--- config.mk ---
export PLATFORM = ihp-sg13g2
export DESIGN_NAME = tx_fifo
export DESIGN_NICKNAME = d
export VERILOG_FILES = /design/src/rtl/tx_fifo.sv
export SDC_FILE = /design/constraint.sdc
export NUM_CORES = 1
export LEC_CHECK = 0
export BUFFER_PORTS_ARGS = -buffer_cell sg13g2_buf_2
export CAP_MARGIN = 10
export CORE_MARGIN = 20
export CORE_UTILIZATION = 54
export CTS_BUF_LIST = sg13g2_buf_16
export DETAILED_ROUTE_END_ITERATION = 10
export GPL_TIMING_DRIVEN = 0
export HOLD_SLACK_MARGIN = 0.08
export PLACE_DENSITY_LB_ADDON = 0.05
export SYNTH_ARGS = -nofsm -noshare
export SYNTH_HDL_FRONTEND = slang
export SYNTH_SLANG_ARGS = --single-unit
--- constraint.sdc ---
create_clock -name pclk -period 1.2 [get_ports pclk]
set_input_delay 0.12 -clock pclk [delete_from_list [all_inputs] [get_ports pclk]]
set_output_delay 0.12 -clock pclk [all_outputs]
set_load 0.02 [all_outputs]
--- src/rtl/tx_fifo.sv ---
// tx_fifo: single-clock transmit FIFO between the APB register block and the
// I2S serializer. Words are pushed with Tx_wen and popped with rd_en; a popped
// word appears on rd_data together with a one-cycle rd_valid pulse.
//
// Ports:
//   pclk, preset       clock, asynchronous active-high reset
//   Tx_wen, Tx_data    write strobe and 32-bit write data
//   rd_en              read request; rd_data/rd_valid follow one cycle later
//   clr_err            clears the sticky ovf/udf flags (a new error wins)
//   rd_data, rd_valid  read data and its one-cycle qualifier
//   Tx_full, Tx_empty, Tx_afull, level   occupancy status
//   ovf, udf           sticky dropped-write / empty-read flags
module tx_fifo #(
  parameter int DEPTH    = 8,
  parameter int AFULL_TH = 6
) (
  input  logic                       pclk,
  input  logic                       preset,
  input  logic                       Tx_wen,
  input  logic [31:0]                Tx_data,
  input  logic                       rd_en,
  input  logic                       clr_err,
  output logic [31:0]                rd_data,
  output logic                       rd_valid,
  output logic                       Tx_full,
  output logic                       Tx_empty,
  output logic                       Tx_afull,
  output logic [$clog2(DEPTH):0]     level,
  output logic                       ovf,
  output logic                       udf
);
  localparam int AW = $clog2(DEPTH);
  localparam int LW = AW + 1;

  logic [31:0]   mem [DEPTH];
  logic [AW-1:0] wp, rp;
  logic          rd_acc, wr_acc;

  assign Tx_full  = (level == LW'(DEPTH));
  assign Tx_empty = (level == '0);
  assign Tx_afull = (level >= LW'(AFULL_TH));

  // A read frees a slot in the same cycle, so a write at full is still
  // accepted when paired with a read. Reads never see a same-cycle write
  // because emptiness comes from the registered level.
  assign rd_acc = rd_en && !Tx_empty;
  assign wr_acc = Tx_wen && (!Tx_full || rd_acc);

  // Storage is intentionally not reset.
  always_ff @(posedge pclk) begin
    if (wr_acc) mem[wp] <= Tx_data;
  end

  always_ff @(posedge pclk or posedge preset) begin
    if (preset) begin
      wp       <= '0;
      rp       <= '0;
      level    <= '0;
      rd_data  <= '0;
      rd_valid <= 1'b0;
      ovf      <= 1'b0;
      udf      <= 1'b0;
    end else begin
      rd_valid <= rd_acc;
      if (rd_acc) begin
        rd_data <= mem[rp];
        rp      <= rp + 1'b1;
      end
      if (wr_acc) wp <= wp + 1'b1;

      case ({wr_acc, rd_acc})
        2'b10:   level <= level + 1'b1;
        2'b01:   level <= level - 1'b1;
        default: level <= level;
      endcase

      // Set has priority over clear.
      if (Tx_wen && !wr_acc) ovf <= 1'b1;
      else if (clr_err)      ovf <= 1'b0;
      if (rd_en && Tx_empty) udf <= 1'b1;
      else if (clr_err)      udf <= 1'b0;
    end
  end
endmodule

==> results.cfg, run 1 <==
[cts]
htree_levels = 3
cts-root-buf = buf_16
clock_sinks = 301
clkSlewWorstSetupHoldPaths_ns = 0.02
insertion_delay_ns = 0.26
numCtsBuffers = 47
cts_tree = built
cts.path.max_buffers = 3

[synth]
synth_area_leader_cell = dfrbpq_1
seq_area_frac_synth_pct = 57.45
yosys.area.top_type_share_pct = 57.45
synth_most_common_cell = dfrbpq_1
synth_seq_cells = 301
post_synth_num_cell_types = 31
synthTopCellsByArea = dfrbpq_1 (57%), mux2_1 (18%), o21ai_1 (5.7%), mux4_1 (4.8%), nand2b_1 (4.7%)
syn-mean-instance-area_sq_um = 23.50
yosysWarnings = 1
synthTopCellsByCount = dfrbpq_1 (301), mux2_1 (254), o21ai_1 (162), nand2b_1 (132), buf_1 (45)
synthCells = 1092
synthesis.area_sq_mm = 0.02567
synth_flop_cell = dfrbpq_1

[global_route]
grt_pass1_wl_mm = 83.15
grt_pass1_vias = 10240
grt.total_usage_pct = 11.30
grt_max_degree = 9
antenna_found_initial = 0
grt_overflow = 0

[floorplan]
n_tap_cell = 0
start_util_pct = 55.76
rows = 56
die_h_microns = 258.0
core_area_sq_mm = 0.04603
ios = 79
die-area_sq_mm = 0.06657
fp.dieW_microns = 258.0

[drt]
wl_mm = 58.57
num_vias = 9754
drtAntennaViolNets = 0
drc_errors = 0
wl_metal4_mm = 2.045
dr.max_layer_used = Metal5
drt_iter0_drc = 506
wl_metal2_mm = 30.79
wl_per_cell_microns = 36.91
first_pass_iters = 4
routed_via_density = 6.146
wl_metal3_mm = 25.73

[placed_design]
dp_slack_ns = -0.7410
place_congestion = 0.4796
dp.cells = 1467
port_buffers = 44
post-dp-hpwl_mm = 39.54
place_area_sq_mm = 0.02847

[job]
drv_cap = 0

[run_status]
status = finished with violations
violations = setup timing

[sta]
max-slew-margin-rel_pct = 85.67
final.setup.worst_slack_ns = -0.2339
finalSetupTns_ns = -37.61
period_share_pct = 119.5
drv_slew = 0
rsz0062_at_grt = yes
drv_fanout = 0
whs_ns = 0.1481
fin_crit_ns = 1.434
fmax_mhz = 697.4
worst_pin_slew_ns = 0.3593
finalSetupViolations = 265
skew_ns = 0.005422
finalHoldViolations = 0

[worst_setup_path]
timing.rr.start = level[2]
crit_type = reg -> reg
timing.critical_path.cells = nand2b_2, or4_2, buf_8, buf_16, nand4_1, buf_8, buf_16, buf_2, mux2_1
arrival_ns = 1.57
r2r-end = mem[0][30]
worst-path-max-fanout = 5
r2r_slack_ns = -0.23
cp_slowest_cell = nand4_1
critPathMaxStageDelay_ns = 0.28
worstSetupEndpoint = mem[0][30]
critical_path_required_ns = 1.34
setup.worst_path.start_class = register
reg2reg_depth = 9
crit_path_end_kind = register
startpoint = level[2]

[final_layout]
nFillCells = 1615
postLayoutCoreUtil_pct = 75.70
fin_nets = 1623
syn_to_final_growth_pct = 35.76
final_area_sq_mm = 0.03484
drive_gt1_share_pct = 18.27
diodes = 0
fin_cells = 1587

[pwr]
p_total_mw = 48.01
cellLeakagePower_nw = 1091
power.density_mw_per_mm2 = 1378
ir_drop_mv = 31.83

[min_path]
hold_depth = 2
hold_class = in -> reg
-- routing by layer --
metal   track usage, %  vias up
Metal4          0.5241        2
Metal2           27.47     4702
Metal5               0        -
Metal1               -     4839
Metal3           18.20      211
-- report_power, final --
part,total [mW],internal (mW),switching [mW]
Sequential,22.2,20.5,1.74
Combinational,16.8,9.98,6.83
Clock,9.01,5.95,3.06
Total,48.0,36.4,11.6
-- area by class of cell --
cell class | instances | area [sq um] | area share, %
multi-input cells | 664 | 9339 | 26.80
plain buffers | 108 | 2239 | 6.426
clock buffers | 49 | 2223 | 6.379
inverters | 10 | 54.43 | 0.1562
clock inverters | 1 | 10.89 | 0.03124
flip-flops and latches | 301 | 14750 | 42.35
tie cells | 256 | 1858 | 5.332
repair buffers | 198 | 4365 | 12.53
-- cell families after synthesis --
kind of cell | share of synthesized area, %
AOI/OAI and AO/OA | 5.966
xor gates and xnor gates | 0.3959
buffers and inverters | 6.235
DFF | 57.45
muxes | 22.86
other | 0.02828
and+or+nand+nor | 7.062
-- cell usage in the layout (no fill, tap or decap), types with 31 or more instances in the layout --
| master | netlist | routed |
|---|---|---|
| buf_8 | 28 | 72 |
| tiehi | 1 | 256 |
| nand2b_1 | 132 | 132 |
| mux4_1 | 32 | 32 |
| buf_1 | 45 | 84 |
| dfrbpq_1 | 301 | 296 |
| o21ai_1 | 162 | 162 |
| mux2_1 | 254 | 254 |
| nand2_1 | 37 | 31 |
| buf_16 | 3 | 128 |
| buf_2 | 29 | 59 |
-- how the worst min path moves through the flow --
stage	start	end	slack (ns)
floorplan	clr_err	ovf	0.28
global placement	rd_data[0]	rd_data[0]	0.27
detailed placement	rd_data[14]	rd_data[14]	0.27
CTS	Tx_data[14]	mem[2][14]	0.12
global route	Tx_data[14]	mem[2][14]	0.12
finish	Tx_data[6]	mem[0][6]	0.15
-- registers in the layout, summed over array words and instances (netlist names) --
signal	flops
rd_valid	1
level	4
wp	3
ovf	1
mem	256
rd_data	32
udf	1
rp	3
-- worst max-delay path: cells and delay by family, from the launching register on --
family | cells | cell delay, ns
buf+inv | 5 | 0.49
simple gates | 3 | 0.47
flops | 1 | 0.18
mux | 1 | 0.15
-- repair_timing --
item / 4_1_cts / 5_1_grt
pin swaps: 10 / 15
hold buffers: 2 / 0
cloned: 0 / 0
endpoints found under the hold margin: 2 / 0
endpoints found under the setup margin: 274 / 291
setup buffers: 61 / 21
gates resized for setup: 284 / 88
(Power assumes the default switching activity.)
==> run 2, diff against run 1 <==
--- a/config.mk
+++ b/config.mk
@@ -7,13 +7,14 @@
 export LEC_CHECK = 0
 export BUFFER_PORTS_ARGS = -buffer_cell sg13g2_buf_2
 export CAP_MARGIN = 10
+export CORE_ASPECT_RATIO = 0.75
 export CORE_MARGIN = 20
 export CORE_UTILIZATION = 54
 export CTS_BUF_LIST = sg13g2_buf_16
 export DETAILED_ROUTE_END_ITERATION = 10
 export GPL_TIMING_DRIVEN = 0
 export HOLD_SLACK_MARGIN = 0.08
-export PLACE_DENSITY_LB_ADDON = 0.05
+export PLACE_DENSITY = 0.78
 export SYNTH_ARGS = -nofsm -noshare
 export SYNTH_HDL_FRONTEND = slang
 export SYNTH_SLANG_ARGS = --single-unit
==> run 2 against run 1 <==
Effect of this change:
- die area rose by 0.27%
- combinational power fell by 4%
- critical path type unchanged
- total power fell by 0.43%
- sequential power barely moved
- worst hold slack improved by 0.00052 ns
- clock-buffer cell count did not move
- routed wire length rose by 11%
- register-to-register slack barely moved
- the run still ends with setup timing unresolved
- utilization fell by 3.0 points
==> results.cfg, run 2 (synthesis results as in run 1) <==
[worst_setup_path]
critical_path_required_ns = 1.33
worst-path-max-fanout = 4
crit_path_end_kind = register
setup.worst_path.start_class = register
reg2reg_depth = 10
arrival_ns = 1.56
crit_type = reg -> reg

[drt]
drc_errors = 0
routed_via_density = 6.590
wl_mm = 64.91
wl_per_cell_microns = 41.03
first_pass_iters = 5
drt_iter0_drc = 733
drtAntennaViolNets = 0
num_vias = 10426

[cts]
numCtsBuffers = 47
insertion_delay_ns = 0.27
cts-root-buf = buf_16
clkSlewWorstSetupHoldPaths_ns = 0.03
cts_tree = built
clock_sinks = 301
cts.path.max_buffers = 3
htree_levels = 3

[job]
drv_cap = 0

[sta]
max-slew-margin-rel_pct = 87.05
finalSetupViolations = 281
finalHoldViolations = 0
drv_slew = 0
period_share_pct = 118.9
drv_fanout = 0
rsz0062_at_grt = yes
finalSetupTns_ns = -34.78
whs_ns = 0.1486
final.setup.worst_slack_ns = -0.2269
worst_pin_slew_ns = 0.3247
fmax_mhz = 700.8
fin_crit_ns = 1.427
skew_ns = 0.006873

[global_route]
grt_overflow = 0
grtUsagemetal2_pct = 29.09
grt.total_usage_pct = 11.72
grt_max_degree = 9
grt_util_metal4_pct = 0.9192
metal3_usage_pct = 18.22
grt_pass1_vias = 10341
top_usage_layer = Metal2
grt_pass1_wl_mm = 86.77
antenna_found_initial = 0

[floorplan]
rows = 49
ios = 79
die_h_microns = 228.8
core_area_sq_mm = 0.04659
fp.dieW_microns = 291.7
n_tap_cell = 0
start_util_pct = 55.09
die-area_sq_mm = 0.06675

[placed_design]
place_area_sq_mm = 0.02847
dp.cells = 1467
port_buffers = 44
place_congestion = 0.4803
post-dp-hpwl_mm = 39.53

[pwr]
power_frac_clock_pct = 19.1
netSwitchingFraction_pct = 25.69
seqPwrFrac_pct = 47.0
power.density_mw_per_mm2 = 1411
p_sw_mw = 12.28
combPwrFrac_pct = 34.0
power.internal_mw = 35.52
ir_drop_mv = 25.39
cellLeakagePower_nw = 1167

[final_layout]
diodes = 0
largestRegisters = mem: 256 flops, rd_data: 32 flops, level: 4 flops
drive_gt1_share_pct = 18.27
final_common_cell = dfrbpq_1
seqCellArea_sq_mm = 0.01475
fin_cells = 1582
final_area_sq_mm = 0.03387
multiInputGateArea_sq_mm = 0.009331
fin_nets = 1618
max_flop_register = mem
largest_reg_flops = 256
mostFrequentLayoutCells = dfrbpq_1 (297), tiehi (256), mux2_1 (254), o21ai_1 (162), nand2b_1 (132)
nFillCells = 1666
syn_to_final_growth_pct = 31.98

[run_status]
violations = setup timing
status = finished with violations

[min_path]
hold_class = in -> reg
hold_depth = 2
[run 2: cell count changes in the layout (fill, tap and decap cells not counted), sizes merged]
cell,change
buf,-6
dlygate4sd3,+1
[run 2: what timing repair did]
action,in CTS,in global routing
endpoints found under the setup margin,273,298
setup buffers,49,22
gates resized for setup,247,64
hold buffers,3,0
hold endpoints to repair,2,0
pin swaps,9,9
[run 2: layout make-up]
class / count / share of cell area (%)
plain buffers: 111 / 6.111
clock buffers: 49 / 6.561
clock inverters: 1 / 0.03214
inverters: 10 / 0.1660
multi-input cells: 664 / 27.55
flip-flops and latches: 301 / 43.55
tie cells: 256 / 5.485
repair buffers: 190 / 10.55
[run 2: per-layer routing]
layer	vias to the layer above	part of all wire, %	wire [microns]
Metal1	4825	-	-
Metal2	5093	51	32830
Metal3	496	42	27290
Metal4	12	7.2	4678
Metal5	-	0.17	111
[run 2: power groups by stage]
stage	logic (mW)	registers, mW	clock network [mW]
2_1_floorplan	9.00	21.9	0
3_3_place_gp	11.9	22.0	0
3_5_place_dp	12.7	22.2	0
4_1_cts	14.7	22.2	8.95
5_1_grt	17.1	22.7	9.41
6_report	16.2	22.4	9.12
[run 2: path summary, 6_finish.rpt]
check                                  from     endpoint  slack [ns]
min in group asynchronous            preset  rd_data[27]        0.38
max in group asynchronous            preset  rd_data[18]        0.16
worst max-delay path               level[2]     level[0]       -0.23
worst min-delay path             Tx_data[4]    mem[3][4]        0.15
worst min register to register  rd_data[24]  rd_data[24]        0.28
worst max register to register     level[2]     level[0]       -0.23
[run 2: worst max-delay path: stages (launching register included)]
cell and delay (ns):
dfrbpq_2 0.19, buf_1 0.08, buf_2 0.09, nor4_2 0.18, nand2b_1 0.18, buf_1 0.11, buf_2 0.09, buf_1 0.09
inv_2 0.06, a21oi_1 0.14, a22oi_1 0.10
[run 2: stage by stage]
step	power, mW	utilization [%]	setup WS [ns]
6_report	47.81	72.71	-0.2269
3_3_place_gp	33.98	59.93	-0.5234
4_1_cts	45.78	71.26	-0.1835
5_1_grt	49.21	72.71	-0.2653
2_1_floorplan	30.92	-	0.001119
3_5_place_dp	34.87	61.11	-0.6746
==> run 3, diff against run 2 <==
--- a/config.mk
+++ b/config.mk
@@ -7,14 +7,16 @@
 export LEC_CHECK = 0
 export BUFFER_PORTS_ARGS = -buffer_cell sg13g2_buf_2
 export CAP_MARGIN = 10
+export CELL_PAD_IN_SITES_DETAIL_PLACEMENT = 0
+export CELL_PAD_IN_SITES_GLOBAL_PLACEMENT = 1
 export CORE_ASPECT_RATIO = 0.75
 export CORE_MARGIN = 20
-export CORE_UTILIZATION = 54
+export CORE_UTILIZATION = 47
 export CTS_BUF_LIST = sg13g2_buf_16
 export DETAILED_ROUTE_END_ITERATION = 10
 export GPL_TIMING_DRIVEN = 0
 export HOLD_SLACK_MARGIN = 0.08
-export PLACE_DENSITY = 0.78
+export PLACE_DENSITY_LB_ADDON = 0.1
 export SYNTH_ARGS = -nofsm -noshare
 export SYNTH_HDL_FRONTEND = slang
 export SYNTH_SLANG_ARGS = --single-unit
==> run 3 against run 2 <==
Effect of this change:
- the run still ends with setup timing unresolved
- utilization down 7.7 points
- clock-buffer cell count did not move
- register-to-register slack better by 0.09 ns
- non-clock buffer count is 10 lower
- critical path depth fell by 1
- sequential share of layout area fell by 0.65 points
- critical endpoint is now mem[0][18]
- highest routed layer unchanged
==> results.cfg, run 3 (synthesis results as in run 1) <==
[run_status]
status = finished with violations
violations = setup timing

[job]
drv_cap = 0

[drt]
drc_errors = 0
wl_metal2_mm = 28.89
drt_iter0_drc = 423
wl_metal4_mm = 1.080
routed_via_density = 5.877
wl_per_cell_microns = 37.10
wl_metal3_mm = 28.22
drtAntennaViolNets = 0
first_pass_iters = 5
wl_mm = 58.33
num_vias = 9239

[sta]
worst_pin_slew_ns = 0.4162
finalSetupTns_ns = -22.52
drv_fanout = 0
max-slew-margin-rel_pct = 83.40
finalHoldViolations = 0
fin_crit_ns = 1.342
finalSetupViolations = 269
fmax_mhz = 745.4
period_share_pct = 111.8
rsz0062_at_grt = yes
drv_slew = 0
final.setup.worst_slack_ns = -0.1416
skew_ns = 0.008192

[worst_setup_path]
critical_path_required_ns = 1.34
worst-path-max-fanout = 8
crit_type = reg -> reg
r2r_slack_ns = -0.14
crit_path_end_kind = register
arrival_ns = 1.49
setup.worst_path.start_class = register

[cts]
htree_levels = 3
clkSlewWorstSetupHoldPaths_ns = 0.02
clock_sinks = 301
cts_tree = built
insertion_delay_ns = 0.27
cts-root-buf = buf_16
cts.path.max_buffers = 3
numCtsBuffers = 47

[floorplan]
core_area_sq_mm = 0.05293
die_h_microns = 242.4
fp.dieW_microns = 309.8
start_util_pct = 48.49
ios = 79
rows = 52
die-area_sq_mm = 0.07510
n_tap_cell = 0

[min_path]
hold_class = in -> reg

[final_layout]
fin_nets = 1608
mostFrequentLayoutCells = dfrbpq_1 (297), tiehi (256), mux2_1 (254), o21ai_1 (162), nand2b_1 (131)
diodes = 0
final_common_cell = dfrbpq_1
syn_to_final_growth_pct = 33.99
max_flop_register = mem
largest_reg_flops = 256
largestRegisters = mem: 256 flops, rd_data: 32 flops, level: 4 flops
drive_gt1_share_pct = 18.38

[global_route]
grt.total_usage_pct = 10.09
antenna_found_initial = 0
grt_pass1_vias = 9964
grt_overflow = 0
grt_max_degree = 9
grt_pass1_wl_mm = 83.73

[placed_design]
place_congestion = 0.4805
port_buffers = 44
post-dp-hpwl_mm = 41.93

[pwr]
power.density_mw_per_mm2 = 1378
ir_drop_mv = 28.40
p_total_mw = 47.40
cellLeakagePower_nw = 1510
run 3: final timing paths:
path                              from     endpoint  cells past startpoint
max                           level[2]   mem[0][18]                      9
min                        Tx_data[31]   mem[4][31]                      2
max reg2reg                   level[2]   mem[0][18]                      9
min reg2reg                rd_data[21]  rd_data[21]                      2
max in group asynchronous       preset     level[0]                      5
min in group asynchronous       preset  rd_data[26]                      2
run 3: report_power, final:
part	internal (mW)	switching, mW	total, mW
registers	20.4	1.71	22.2
clock network	5.95	3.06	9.01
logic	9.69	6.54	16.2
total	36.1	11.3	47.4
run 3: timing repair:
action                                 CTS  global route
pin swaps                                8            20
hold buffers                             3             0
endpoints found under the hold margin    2             0
setup endpoints to repair              294           291
setup buffers                           39            28
resized for setup                      291            69
run 3: layout make-up:
| class | instances | area, sq um |
|---|---|---|
| plain buffers | 108 | 2103 |
| flip-flops and latches | 301 | 14750 |
| fillers | 2331 | 18540 |
| tie cells | 256 | 1858 |
| clock buffers | 49 | 2223 |
| repair buffers | 183 | 4039 |
| clock inverters | 1 | 10.89 |
| inverters | 10 | 56.25 |
| multi-input cells | 664 | 9348 |
run 3: layer usage:
layer / up-vias / track usage [%] / share of wire (%)
Metal1: 4806 / - / -
Metal5: - / 0 / 0.23
Metal3: 134 / 17.95 / 48
Metal2: 4294 / 22.87 / 50
Metal4: 5 / 0.05186 / 1.9
run 3: per-stage QoR:
step / hold slack, ns / setup slack (ns) / instance area [sq um] / cells / util [%]
floorplan: 0.2774 / 0.001119 / 27520 / 1347 / -
global placement: 0.2731 / -0.6589 / 27920 / 1391 / 52.75
detailed placement: 0.2756 / -0.6965 / 28460 / 1466 / 53.77
CTS: 0.1010 / -0.1622 / 33520 / 1553 / 63.32
global route: 0.1099 / -0.2045 / 34390 / 1572 / 64.97
finish: 0.1482 / -0.1416 / 34390 / 1572 / 64.97
run 3: worst max-delay path, stage by stage, from the launching register on:
cell and delay (ns):
dfrbpq_2 0.18, nand2b_2 0.10, or4_2 0.24, buf_8 0.10
buf_16 0.07, nand4_1 0.07, buf_8 0.12, buf_16 0.08
buf_16 0.08, mux2_1 0.16
